--- src/rtl/ov_7670_display.sv ---
// ov_7670_display: VGA scan-out engine for the OV7670 640x480 frame buffer.
// Reads 24-bit {R,G,B} pixels at linear address y*H_ACTIVE + x and drives
// RGB888 plus active-low syncs on a divide-by-2 pixel tick.
// Optional feature macro: DISPLAY_TESTPAT_EN (8 vertical colour bars on test_pat).
module ov_7670_display #(
    parameter int H_ACTIVE = 640,
    parameter int H_FP     = 16,
    parameter int H_SYNC   = 96,
    parameter int H_BP     = 48,
    parameter int V_ACTIVE = 480,
    parameter int V_FP     = 10,
    parameter int V_SYNC   = 2,
    parameter int V_BP     = 33,
    parameter int ADDR_W   = 19
) (
    input  logic              clk,
    input  logic              reset,
    input  logic [23:0]       rd_data,
    input  logic              test_pat,
    output logic [ADDR_W-1:0] rd_addr,
    output logic              rd_en,
    output logic [7:0]        vga_r,
    output logic [7:0]        vga_g,
    output logic [7:0]        vga_b,
    output logic              vga_hs,
    output logic              vga_vs,
    output logic              vga_blank_n,
    output logic              frame_start
);

    localparam int H_TOTAL = H_ACTIVE + H_FP + H_SYNC + H_BP;
    localparam int V_TOTAL = V_ACTIVE + V_FP + V_SYNC + V_BP;
    localparam int H_W     = $clog2(H_TOTAL);
    localparam int V_W     = $clog2(V_TOTAL);

    localparam logic [H_W-1:0]    H_LAST = H_W'(H_TOTAL - 1);
    localparam logic [H_W-1:0]    H_ACT  = H_W'(H_ACTIVE);
    localparam logic [H_W-1:0]    H_SS   = H_W'(H_ACTIVE + H_FP);
    localparam logic [H_W-1:0]    H_SE   = H_W'(H_ACTIVE + H_FP + H_SYNC);
    localparam logic [V_W-1:0]    V_LAST = V_W'(V_TOTAL - 1);
    localparam logic [V_W-1:0]    V_ACT  = V_W'(V_ACTIVE);
    localparam logic [V_W-1:0]    V_SS   = V_W'(V_ACTIVE + V_FP);
    localparam logic [V_W-1:0]    V_SE   = V_W'(V_ACTIVE + V_FP + V_SYNC);
    localparam logic [ADDR_W-1:0] A_LAST = ADDR_W'(H_ACTIVE * V_ACTIVE - 1);

    logic              tick_q;
    logic [H_W-1:0]    h_cnt_q, h_cnt_d;
    logic [V_W-1:0]    v_cnt_q, v_cnt_d;
    logic [ADDR_W-1:0] addr_q, addr_d, addr_cur;
    logic              active, hs_raw, vs_raw, origin;
    logic              act_s1_q, hs_s1_q, vs_s1_q;
    logic [23:0]       rgb_d;

`ifdef DISPLAY_TESTPAT_EN
    localparam logic [H_W-1:0] BAR_C = H_W'(H_ACTIVE / 8);
    logic       pat_s1_q;
    logic [2:0] bar_s1_q;
    logic [2:0] bar_idx;
    logic [2:0] bar_rgb;
`else
    logic unused_test_pat;
    assign unused_test_pat = test_pat;
`endif

    // Stage 0: raster decode, read strobe/address and next counter values
    always_comb begin
        active   = (h_cnt_q < H_ACT) && (v_cnt_q < V_ACT);
        hs_raw   = !((h_cnt_q >= H_SS) && (h_cnt_q < H_SE));
        vs_raw   = !((v_cnt_q >= V_SS) && (v_cnt_q < V_SE));
        origin   = (h_cnt_q == '0) && (v_cnt_q == '0);
        addr_cur = origin ? '0 : addr_q;
`ifdef DISPLAY_TESTPAT_EN
        rd_en    = tick_q && active && !test_pat;
        bar_idx  = 3'(h_cnt_q / BAR_C);
`else
        rd_en    = tick_q && active;
`endif
        rd_addr     = addr_cur;
        frame_start = tick_q && origin;
        h_cnt_d  = h_cnt_q;
        v_cnt_d  = v_cnt_q;
        addr_d   = addr_q;
        if (tick_q) begin
            h_cnt_d = (h_cnt_q == H_LAST) ? '0 : h_cnt_q + 1'b1;
            if (h_cnt_q == H_LAST)
                v_cnt_d = (v_cnt_q == V_LAST) ? '0 : v_cnt_q + 1'b1;
            // address advances on every active pixel, even while the test
            // pattern suppresses reads, so the map stays frame-locked
            if (active)
                addr_d = (addr_cur == A_LAST) ? '0 : addr_cur + 1'b1;
        end
    end

    // Pixel tick, raster counters and the one-pixel delay of stage-0 flags
    always_ff @(posedge clk or negedge reset) begin
        if (!reset) begin
            tick_q   <= 1'b0;
            h_cnt_q  <= '0;
            v_cnt_q  <= '0;
            addr_q   <= '0;
            act_s1_q <= 1'b0;
            hs_s1_q  <= 1'b1;
            vs_s1_q  <= 1'b1;
`ifdef DISPLAY_TESTPAT_EN
            pat_s1_q <= 1'b0;
            bar_s1_q <= '0;
`endif
        end else begin
            tick_q  <= !tick_q;
            h_cnt_q <= h_cnt_d;
            v_cnt_q <= v_cnt_d;
            addr_q  <= addr_d;
            if (tick_q) begin
                act_s1_q <= active;
                hs_s1_q  <= hs_raw;
                vs_s1_q  <= vs_raw;
`ifdef DISPLAY_TESTPAT_EN
                pat_s1_q <= test_pat;
                bar_s1_q <= bar_idx;
`endif
            end
        end
    end

    // Stage 1 colour select: RAM data, colour bar or black outside the active area
    always_comb begin
        rgb_d = '0;
`ifdef DISPLAY_TESTPAT_EN
        case (bar_s1_q)
            3'd0:    bar_rgb = 3'b111;
            3'd1:    bar_rgb = 3'b110;
            3'd2:    bar_rgb = 3'b011;
            3'd3:    bar_rgb = 3'b010;
            3'd4:    bar_rgb = 3'b101;
            3'd5:    bar_rgb = 3'b100;
            3'd6:    bar_rgb = 3'b001;
            default: bar_rgb = 3'b000;
        endcase
        if (act_s1_q)
            rgb_d = pat_s1_q ? {{8{bar_rgb[2]}}, {8{bar_rgb[1]}}, {8{bar_rgb[0]}}} : rd_data;
`else
        if (act_s1_q)
            rgb_d = rd_data;
`endif
    end

    // Output registers load on the non-tick cycle, when the RAM data of the
    // previous tick is valid, so every output is one pixel behind the counters
    always_ff @(posedge clk or negedge reset) begin
        if (!reset) begin
            vga_r       <= '0;
            vga_g       <= '0;
            vga_b       <= '0;
            vga_hs      <= 1'b1;
            vga_vs      <= 1'b1;
            vga_blank_n <= 1'b0;
        end else if (!tick_q) begin
            {vga_r, vga_g, vga_b} <= rgb_d;
            vga_hs      <= hs_s1_q;
            vga_vs      <= vs_s1_q;
            vga_blank_n <= act_s1_q;
        end
    end

endmodule
--- config.mk ---
export PLATFORM = ihp-sg13g2
export DESIGN_NAME = ov_7670_display
export DESIGN_NICKNAME = d
export VERILOG_FILES = /design/src/rtl/ov_7670_display.sv
export SDC_FILE = /design/constraint.sdc
export NUM_CORES = 1
export LEC_CHECK = 0
export ABC_AREA = 0
export BUFFER_PORTS_ARGS = -buffer_cell sg13g2_buf_2
export CAP_MARGIN = 20
export CORE_ASPECT_RATIO = 0.8
export CORE_MARGIN = 20
export CORE_UTILIZATION = 55
export DETAILED_ROUTE_END_ITERATION = 16
export MAX_ROUTING_LAYER = Metal4
export PLACE_DENSITY = 0.93
export SLEW_MARGIN = 25
export SYNTH_ARGS = -nofsm -noshare
export SYNTH_HDL_FRONTEND = slang
export SYNTH_SLANG_ARGS = --single-unit
--- constraint.sdc ---
create_clock -name clk -period 1.9 [get_ports clk]
set_input_delay 0.095 -clock clk [delete_from_list [all_inputs] [get_ports clk]]
set_output_delay 0.095 -clock clk [all_outputs]
set_load 0.01 [all_outputs]
# Yosys cells after proc, flatten, opt, wreduce, memory -nomap -nowiden
# Cells that the tools add are included.
[op_classes] n_mux=5 n_addsub=3 n_eq_ne=3 order_cmp=6 reduce_logical=13
[op_table] op="19-bit 2-to-1 mux" n=2
[op_table] op="24-bit 2-to-1 mux" n=1
[op_table] op="10-bit by 1-bit adder with 10-bit output (second input constant)" n=2
[op_table] op="10-bit == test (second input constant)" n=2
[op_table] op="10-bit logical NOT" n=2
[op_table] op="10-bit less-than comparator (second input constant)" n=2
[op_table] op="10-bit by 9-bit less-than comparator with 1-bit output (second input constant)" n=2
[op_table] op="10-bit 2-to-1 mux" n=2
[op_table] op="19-bit by 1-bit adder with 19-bit output (second input constant)" n=1
[op_table] op="19-bit == test (second input constant)" n=1
[op_table] op="10-bit >= comparator (second input constant)" n=1
[op_table] op="10-bit by 9-bit >= comparator with 1-bit output (second input constant)" n=1
[op_table] op="1-bit logical AND" n=6
[op_table] op="2-bit AND reduction" n=2
[op_table] op="1-bit logical NOT" n=3
[totals] output_inout_bits=48 reg_bits=70

# Depth between registers and ports, before layout
# Gate-level depths: netlist (run 1).
[depth] depth_word=5 ltp_mapped=8 mapped_depth_nobuf=5

# Worst setup path after synthesis (run 1)
# No wires, ideal clock.
[synth_path] path_kind="register -> register" start="reg tick_q" end="reg v_cnt_q[8]" required_time_ns=1.777 arrival_ns=1.131 path_stages_with_launch=7 setup_slack_ns=0.647 n_path_buf=1 setup_ns=0.123 period_less_slack_ns=1.253 path_cell_list="dfrbpq_1 > buf_8 > and4_2 > nand3_1 > nor4_2 > nand4_1 > xnor2_1"
[synth_via] elab_chain_cells=1
[synth_rtl] element="from (decl)" line_no="46" text="logic tick_q;"
[synth_rtl] element="from (signal assigned)" line_no="109" text="tick_q <= !tick_q;"
[synth_rtl] element="2-bit AND reduction (no source line)"
[synth_rtl] element="to (signal assigned)" line_no="111" text="v_cnt_q <= v_cnt_d;"
[synth_rtl] element="to (decl)" line_no="48" text="logic [V_W-1:0] v_cnt_q, v_cnt_d;"
# Every way passes these cells.
# A chain may end at the register's enable or synchronous reset.

# Worst setup path in the final report (run 1)
[layout_path] start="reg v_cnt_q[2]" end="out rd_addr[3]"
[layout_via] elab_chain_cells=3
[layout_rtl] element="10-bit logical NOT" line_no="70" text="origin = (h_cnt_q == '0) && (v_cnt_q == '0);"
[layout_rtl] element="1-bit logical AND" line_no="70"
[layout_rtl] element="19-bit 2-to-1 mux" line_no="71" text="addr_cur = origin ? '0 : addr_q;"
[layout_rtl] element="to (decl)" line_no="20" text="output logic [ADDR_W-1:0] rd_addr,"
# Every way passes these cells.

==> results_dict.tcl, run 1 <==
set metrics [dict create \
    status "complete, but fails checks" \
    violations "fanout limit" \
    io_buffers 73 \
    yosys.area.top_type "dfrbpq_1" \
    synth.top_cell.area_share_pct 55.6 \
    cts_made_buffers 17 \
    ys_seq_area_share_pct 55.6 \
    dp_hpwl_mm 9.72 \
    die_area_mm2 0.0214 \
    drt_wl_total_mm 15.8 \
    final_common_cell "buf_2" \
    holdPathStages 1 \
    synth-seq-cells 70 \
    power_density_mw_per_mm2 413 \
    rsz0062_at_grt "false" \
    endpoint_kind "primary output" \
    crit_slowest_cell "and4_2" \
    h-tree-depth 4 \
    die_w_um 158 \
    taps 0 \
    path_common_cell "buf_1" \
    max_freq_mhz 564 \
    max_stage_delay_ns 0.30 \
    hp-class "reg2reg" \
    grt_pass1_vias 3255 \
    diodes 0 \
    leakage_nw 260 \
    finalSetupTns_ns 0 \
    critical_path_buf_inv_count 3 \
    coreArea_mm2 0.0107 \
    arrival_ns 1.68 \
    grtUsageTotal_pct 14.3 \
    areaGrowthSynthToFinish_pct 25.6 \
    vias_per_cell 6.94 \
    cts_buffer_depth 2 \
    slew_headroom_pct 82.0 \
    worstMarginPinSlew_ns 0.452 \
    routedWlPerCell_um 32.1 \
    critical_path_class "reg2out" \
    drive_above_1_share_pct 19.8 \
    syn_area_mm2 0.00617 \
    grt_max_degree 17 \
    drtIter0Drc 339 \
    vdd_drop_max_mv 7.19 \
    antenna_left 0 \
    drc 0 \
    clock-root-buffer "buf_4" \
    die_height_um 135 \
    crit_path_cell_trace "nor4_1 -> and4_2 -> nand2_1 -> buf_1 -> buf_1 -> and2_1 -> buf_2" \
    ff2ff_path_depth 5 \
    hold_viol_final 0 \
    cts_tree "built" \
    antenna_found_initial 0 \
    synth_fp_nets 383 \
    max_cap_viol_count 0 \
    nNetsFinal 513 \
    clk_pin_slew_ns 0.03 \
    fin_crit_ns 1.77 \
    io_pins 75 \
    start_util_pct 57.6 \
    clk-insertion-delay-late_ns 0.34 \
    yosys-top-cells-area "dfrbpq_1 56%, a22oi_1 4.7%, o21ai_1 4.4%, and2_1 3.7%, inv_1 3.0%" \
    crit_path_max_fanout 7 \
    dr.pass1.iters 4 \
    routed-via-count 3430 \
    syn_area_per_cell_um2 17.3 \
    slew_viol_final 0 \
    path_delay_family "simple AND/OR/NAND/NOR gates" \
    row_count 24 \
    path_depth 7 \
    layout_common_cells "74 x buf_2, 70 x dfrbpq_1, 44 x inv_1, 30 x o21ai_1, 30 x buf_1" \
    cts_sinks 70 \
    setup_viol 0 \
    cp.required_ns 1.80 \
    grt_pass1_wl_mm 24.4 \
    worstSetupStartpointType "flip-flop" \
    syn_inst 356 \
    synth_warnings 1 \
    finalClockSkew_ns 0.0106 \
    drv_fanout 1 \
    fin_crit_sh_pct 93.4 \
    worst_hold_slack_ns 0.295 \
    cts_setup_buffers 0 \
    grt_overflow 0 \
    synth.distinct_cells 30 \
    gp_congestion 0.759 \
]
[worst reg2reg max path, delay by kind of cell (launching register included)]
kind / cells / stage delay (ns)
flip-flops: 1 / 0.28
AND/OR/NAND/NOR: 3 / 0.96
AO/OA/AOI/OAI: 1 / 0.12
buffers and inverters: 1 / 0.15
[cells in the mapped netlist (all sizes together)]
library cell   n
or3            2
buf           19
and4           5
dfrbpq        70
nand2b         3
and3           4
nor2b          4
nand2         23
or2            2
mux2           2
nor3          12
xor2           4
inv           34
nand3b         2
nor4           9
a22oi         27
nor2          12
and2          25
xnor2         10
nand3         20
o21ai         30
a21oi         13
or4            2
a21o          12
nand4         10
[cell type report]
| class | instances | area [µm²] |
|---|---|---|
| multi-input cells | 233 | 2380 |
| flip-flops and latches | 70 | 3430 |
| clock inverters | 10 | 54.4 |
| clock buffers | 17 | 392 |
| fillers | 381 | 2960 |
| inverters | 34 | 185 |
| repair buffers | 130 | 1310 |
[worst paths after layout]
path,from,slack (ns),endpoint
min in group asynchronous,reset,0.37,v_cnt_q[9]
min,v_cnt_q[8],0.29,v_cnt_q[8]
max,v_cnt_q[2],0.13,rd_addr[3]
max reg2reg,addr_q[1],0.28,addr_q[14]
min reg2reg,v_cnt_q[8],0.29,v_cnt_q[8]
max in group asynchronous,reset,0.92,addr_q[0]
[cell families after synthesis]
group | count (synthesis) | share of synthesized area [%]
buffers and inverters | 53 | 6.00
XOR/XNOR | 14 | 3.29
AND/OR/NAND/NOR | 135 | 21.0
flip-flops | 70 | 55.6
AO/OA/AOI/OAI | 82 | 13.5
multiplexers | 2 | 0.588
[layer usage]
metal   wire, µm  up-vias  part of all wire (%)  global-route usage, %
Metal5         0        -                     0                      -
Metal1         -     1566                     -                      -
Metal4      1480        0                   9.3                  0.598
Metal2      8090     1609                    51                   28.8
Metal3      6270      255                    40                   13.7
[sequential cells by signal, summed over array words and instances, names as in the netlist, 8 cells and up]
name / count
vga_r: 8
vga_b: 8
h_cnt_q: 10
v_cnt_q: 10
addr_q: 19
vga_g: 8
[power by group]
part / switching (W) / internal [W]
registers: 0.0000108 / 0.00198
clock network: 0.000440 / 0.000650
logic: 0.0000590 / 0.0000655
[metrics by stage]
stage                     utilization [%]  instance area (µm²)  cells  power [W]  worst slack (ns)
after detailed placement             64.3                 6890    442    0.00209             0.408
after CTS                            72.0                 7710    492    0.00317             0.104
after global routing                 72.4                 7750    494    0.00327            0.0270
final                                72.4                 7750    494    0.00320             0.126
after global placement               64.3                 6890    442    0.00208             0.419
after floorplan                         -                 6170    356    0.00202             0.647
[repair_timing]
| action | in CTS | in global routing |
|---|---|---|
| resized for setup | 0 | 2 |
| endpoints found under the setup margin | 0 | 7 |
| hold endpoints to repair | 23 | 2 |
| hold buffers | 23 | 2 |
Note: power is estimated with default switching activity, not from simulation.
==> inputs of run 2 (changes only) <==
--- a/config.mk
+++ b/config.mk
@@ -9,7 +9,7 @@
 export BUFFER_PORTS_ARGS = -buffer_cell sg13g2_buf_2
 export CAP_MARGIN = 20
 export CORE_ASPECT_RATIO = 0.8
-export CORE_MARGIN = 20
+export CORE_MARGIN = 25
 export CORE_UTILIZATION = 55
 export DETAILED_ROUTE_END_ITERATION = 16
 export MAX_ROUTING_LAYER = Metal4
==> run 2 against run 1 <==
The run still ends with fanout limit unresolved. Global-route usage decreased by 0.82 points. Largest power group unchanged. Count of clock-buffer cells in the layout unchanged. First-iteration DRC count increased by 80%. Combinational power about the same. Clock skew decreased by 0.0038 ns. Maximum frequency decreased by 1.6%. Register-to-register slack got worse by 0.11 ns. Cell area increased by 0.35%. Cell count increased by 0.81%.
==> results_dict.tcl, run 2 (same netlist as run 1, synthesis figures left out) <==
set metrics [dict create \
    fin_crit_ns 1.80 \
    slew_headroom_pct 81.0 \
    arrival_ns 1.71 \
    violations "fanout limit" \
    antenna_left 0 \
    grt_pass1_vias 3402 \
    path_delay_family "simple AND/OR/NAND/NOR gates" \
    finalPower_w 0.00322 \
    status "complete, but fails checks" \
    worstReg2RegEnd "addr_q[14]" \
    dr.pass1.iters 5 \
    dp_hpwl_mm 10.2 \
    seq_power_share_pct 61.7 \
    grt_pass1_wl_mm 26.4 \
    largestRegisters "addr_q x19, h_cnt_q x10, v_cnt_q x10" \
    cts_sinks 70 \
    routed-wl-metal3_mm 7.21 \
    areaGrowthSynthToFinish_pct 26.1 \
    fill_cells 370 \
    fin_crit_sh_pct 94.9 \
    internal-power_w 0.00269 \
    critical_path_buf_inv_count 3 \
    cts_made_buffers 17 \
    rrSetupSlack_ns 0.17 \
    dp_cells 442 \
    max_cap_viol_count 0 \
    die_w_um 168 \
    worstSetupStartpointType "flip-flop" \
    antenna_found_initial 0 \
    crit_slowest_cell "and4_2" \
    worstMarginPinSlew_ns 0.475 \
    drt_wl_total_mm 17.9 \
    clk_pin_slew_ns 0.03 \
    die_height_um 145 \
    routedWlPerCell_um 35.9 \
    seqCellArea_mm2 0.00343 \
    nNetsFinal 517 \
    switchingPower_w 0.000529 \
    power_density_mw_per_mm2 414 \
    crit_path_max_fanout 7 \
    io_pins 75 \
    crit_path_cell_trace "nor4_1 -> and4_2 -> buf_1 -> and2_2 -> buf_1 -> nor2_1 -> buf_2" \
    h-tree-depth 4 \
    r2r_start "addr_q[1]" \
    critical_path_class "reg2out" \
    vdd_drop_max_mv 5.41 \
    rsz0062_at_grt "false" \
    endpoint "rd_addr[9]" \
    io_buffers 73 \
    drv_fanout 1 \
    metal4_length_mm 2.19 \
    metal2_length_mm 8.47 \
    grt_overflow 0 \
    grtUsageTotal_pct 13.5 \
    slew_viol_final 0 \
    hold_viol_final 0 \
    layout_common_cells "74 x buf_2, 70 x dfrbpq_1, 44 x inv_1, 35 x buf_1, 30 x o21ai_1" \
    largest_reg_flops 19 \
    taps 0 \
    leakage_nw 255 \
    finalSetupTns_ns 0 \
    ff2ff_path_depth 5 \
    drc 0 \
    gp_congestion 0.730 \
    cts_buffer_depth 2 \
    setup_viol 0 \
    fin_cells 498 \
    endpoint_kind "primary output" \
    path_common_cell "buf_1" \
    cts_tree "built" \
    p_clk_share_pct 34.3 \
    start_util_pct 57.9 \
    drive_above_1_share_pct 19.9 \
    routed-via-count 3710 \
    max_freq_mhz 555 \
    max_stage_delay_ns 0.26 \
    multiInputGateArea_mm2 0.00239 \
    crit_start "h_cnt_q[9]" \
    row_count 24 \
    path_depth 7 \
    coreArea_mm2 0.0107 \
    grt_max_degree 17 \
    vias_per_cell 7.45 \
    hp-class "reg2reg" \
    regMostFlops "addr_q" \
    combPwrFrac_pct 4.0 \
    diodes 0 \
    sw_frac_of_total_pct 16.4 \
    finalClockSkew_ns 0.00675 \
    final_common_cell "buf_2" \
    clock-root-buffer "buf_4" \
    die_area_mm2 0.0244 \
    cp.required_ns 1.80 \
    drtIter0Drc 609 \
    placed_area_mm2 0.00688 \
    final_area_mm2 0.00778 \
    clk-insertion-delay-late_ns 0.34 \
]
[run 2: cell count changes in the layout (fill, tap and decap cells not counted), sizes merged]
| cell | previous run | this run |
|---|---|---|
| buf | 122 | 126 |
[run 2: per-layer routing]
layer	up-vias	share of wire [%]	GRT usage [%]
Metal3	348	40	13.1
Metal1	1576	-	-
Metal2	1786	47	25.9
Metal4	0	12	1.43
Metal5	-	0	-
[run 2: final cells by class]
type | count | share of cell area, %
flip-flops and latches | 70 | 44.1
multi-input cells | 233 | 30.7
repair buffers | 134 | 17.1
clock buffers | 17 | 5.04
inverters | 34 | 2.38
clock inverters | 10 | 0.699
[run 2: stage by stage]
step / setup WS, ns / hold slack (ns) / util, %
final: 0.0968 / 0.297 / 72.9
after floorplan: 0.647 / 0.192 / -
after CTS: 0.0648 / 0.0166 / 72.6
after global placement: 0.341 / 0.272 / 64.5
after global routing: 0.00975 / 0.289 / 72.9
after detailed placement: 0.287 / 0.277 / 64.5
[run 2: worst min-delay path by stage]
stage,start,end,slack [ns],cells past startpoint
3_5_place_dp,rd_data[21],vga_r[5],0.28,3
5_1_grt,rd_data[17],vga_r[1],0.29,4
6_report,v_cnt_q[8],v_cnt_q[8],0.30,1
4_1_cts,rd_data[15],vga_g[7],0.02,3
3_3_place_gp,rd_data[21],vga_r[5],0.27,3
2_1_floorplan,reset,act_s1_q,0.19,0
[run 2: worst register-to-register path: stages (launching register included)]
cell and delay, ns:
dfrbpq_1 0.30, nand4_1 0.38, nor3_1 0.49, inv_1 0.17
nor4_1 0.15, a21o_1 0.13
[run 2: power groups by stage]
stage | registers, W | logic [W] | clock network (W)
finish | 0.00199 | 0.000128 | 0.00111
global placement | 0.00200 | 0.0000815 | 0
detailed placement | 0.00200 | 0.0000861 | 0
global route | 0.00199 | 0.000135 | 0.00117
CTS | 0.00199 | 0.000119 | 0.00107
floorplan | 0.00201 | 0.0000129 | 0
[run 2: repair_timing]
action / 4_1_cts / 5_1_grt
hold buffers: 24 / 1
endpoints found under the setup margin: 7 / 7
pin swaps: 1 / 1
setup buffers: 2 / 2
hold endpoints to repair: 24 / 1
resized for setup: 2 / 2
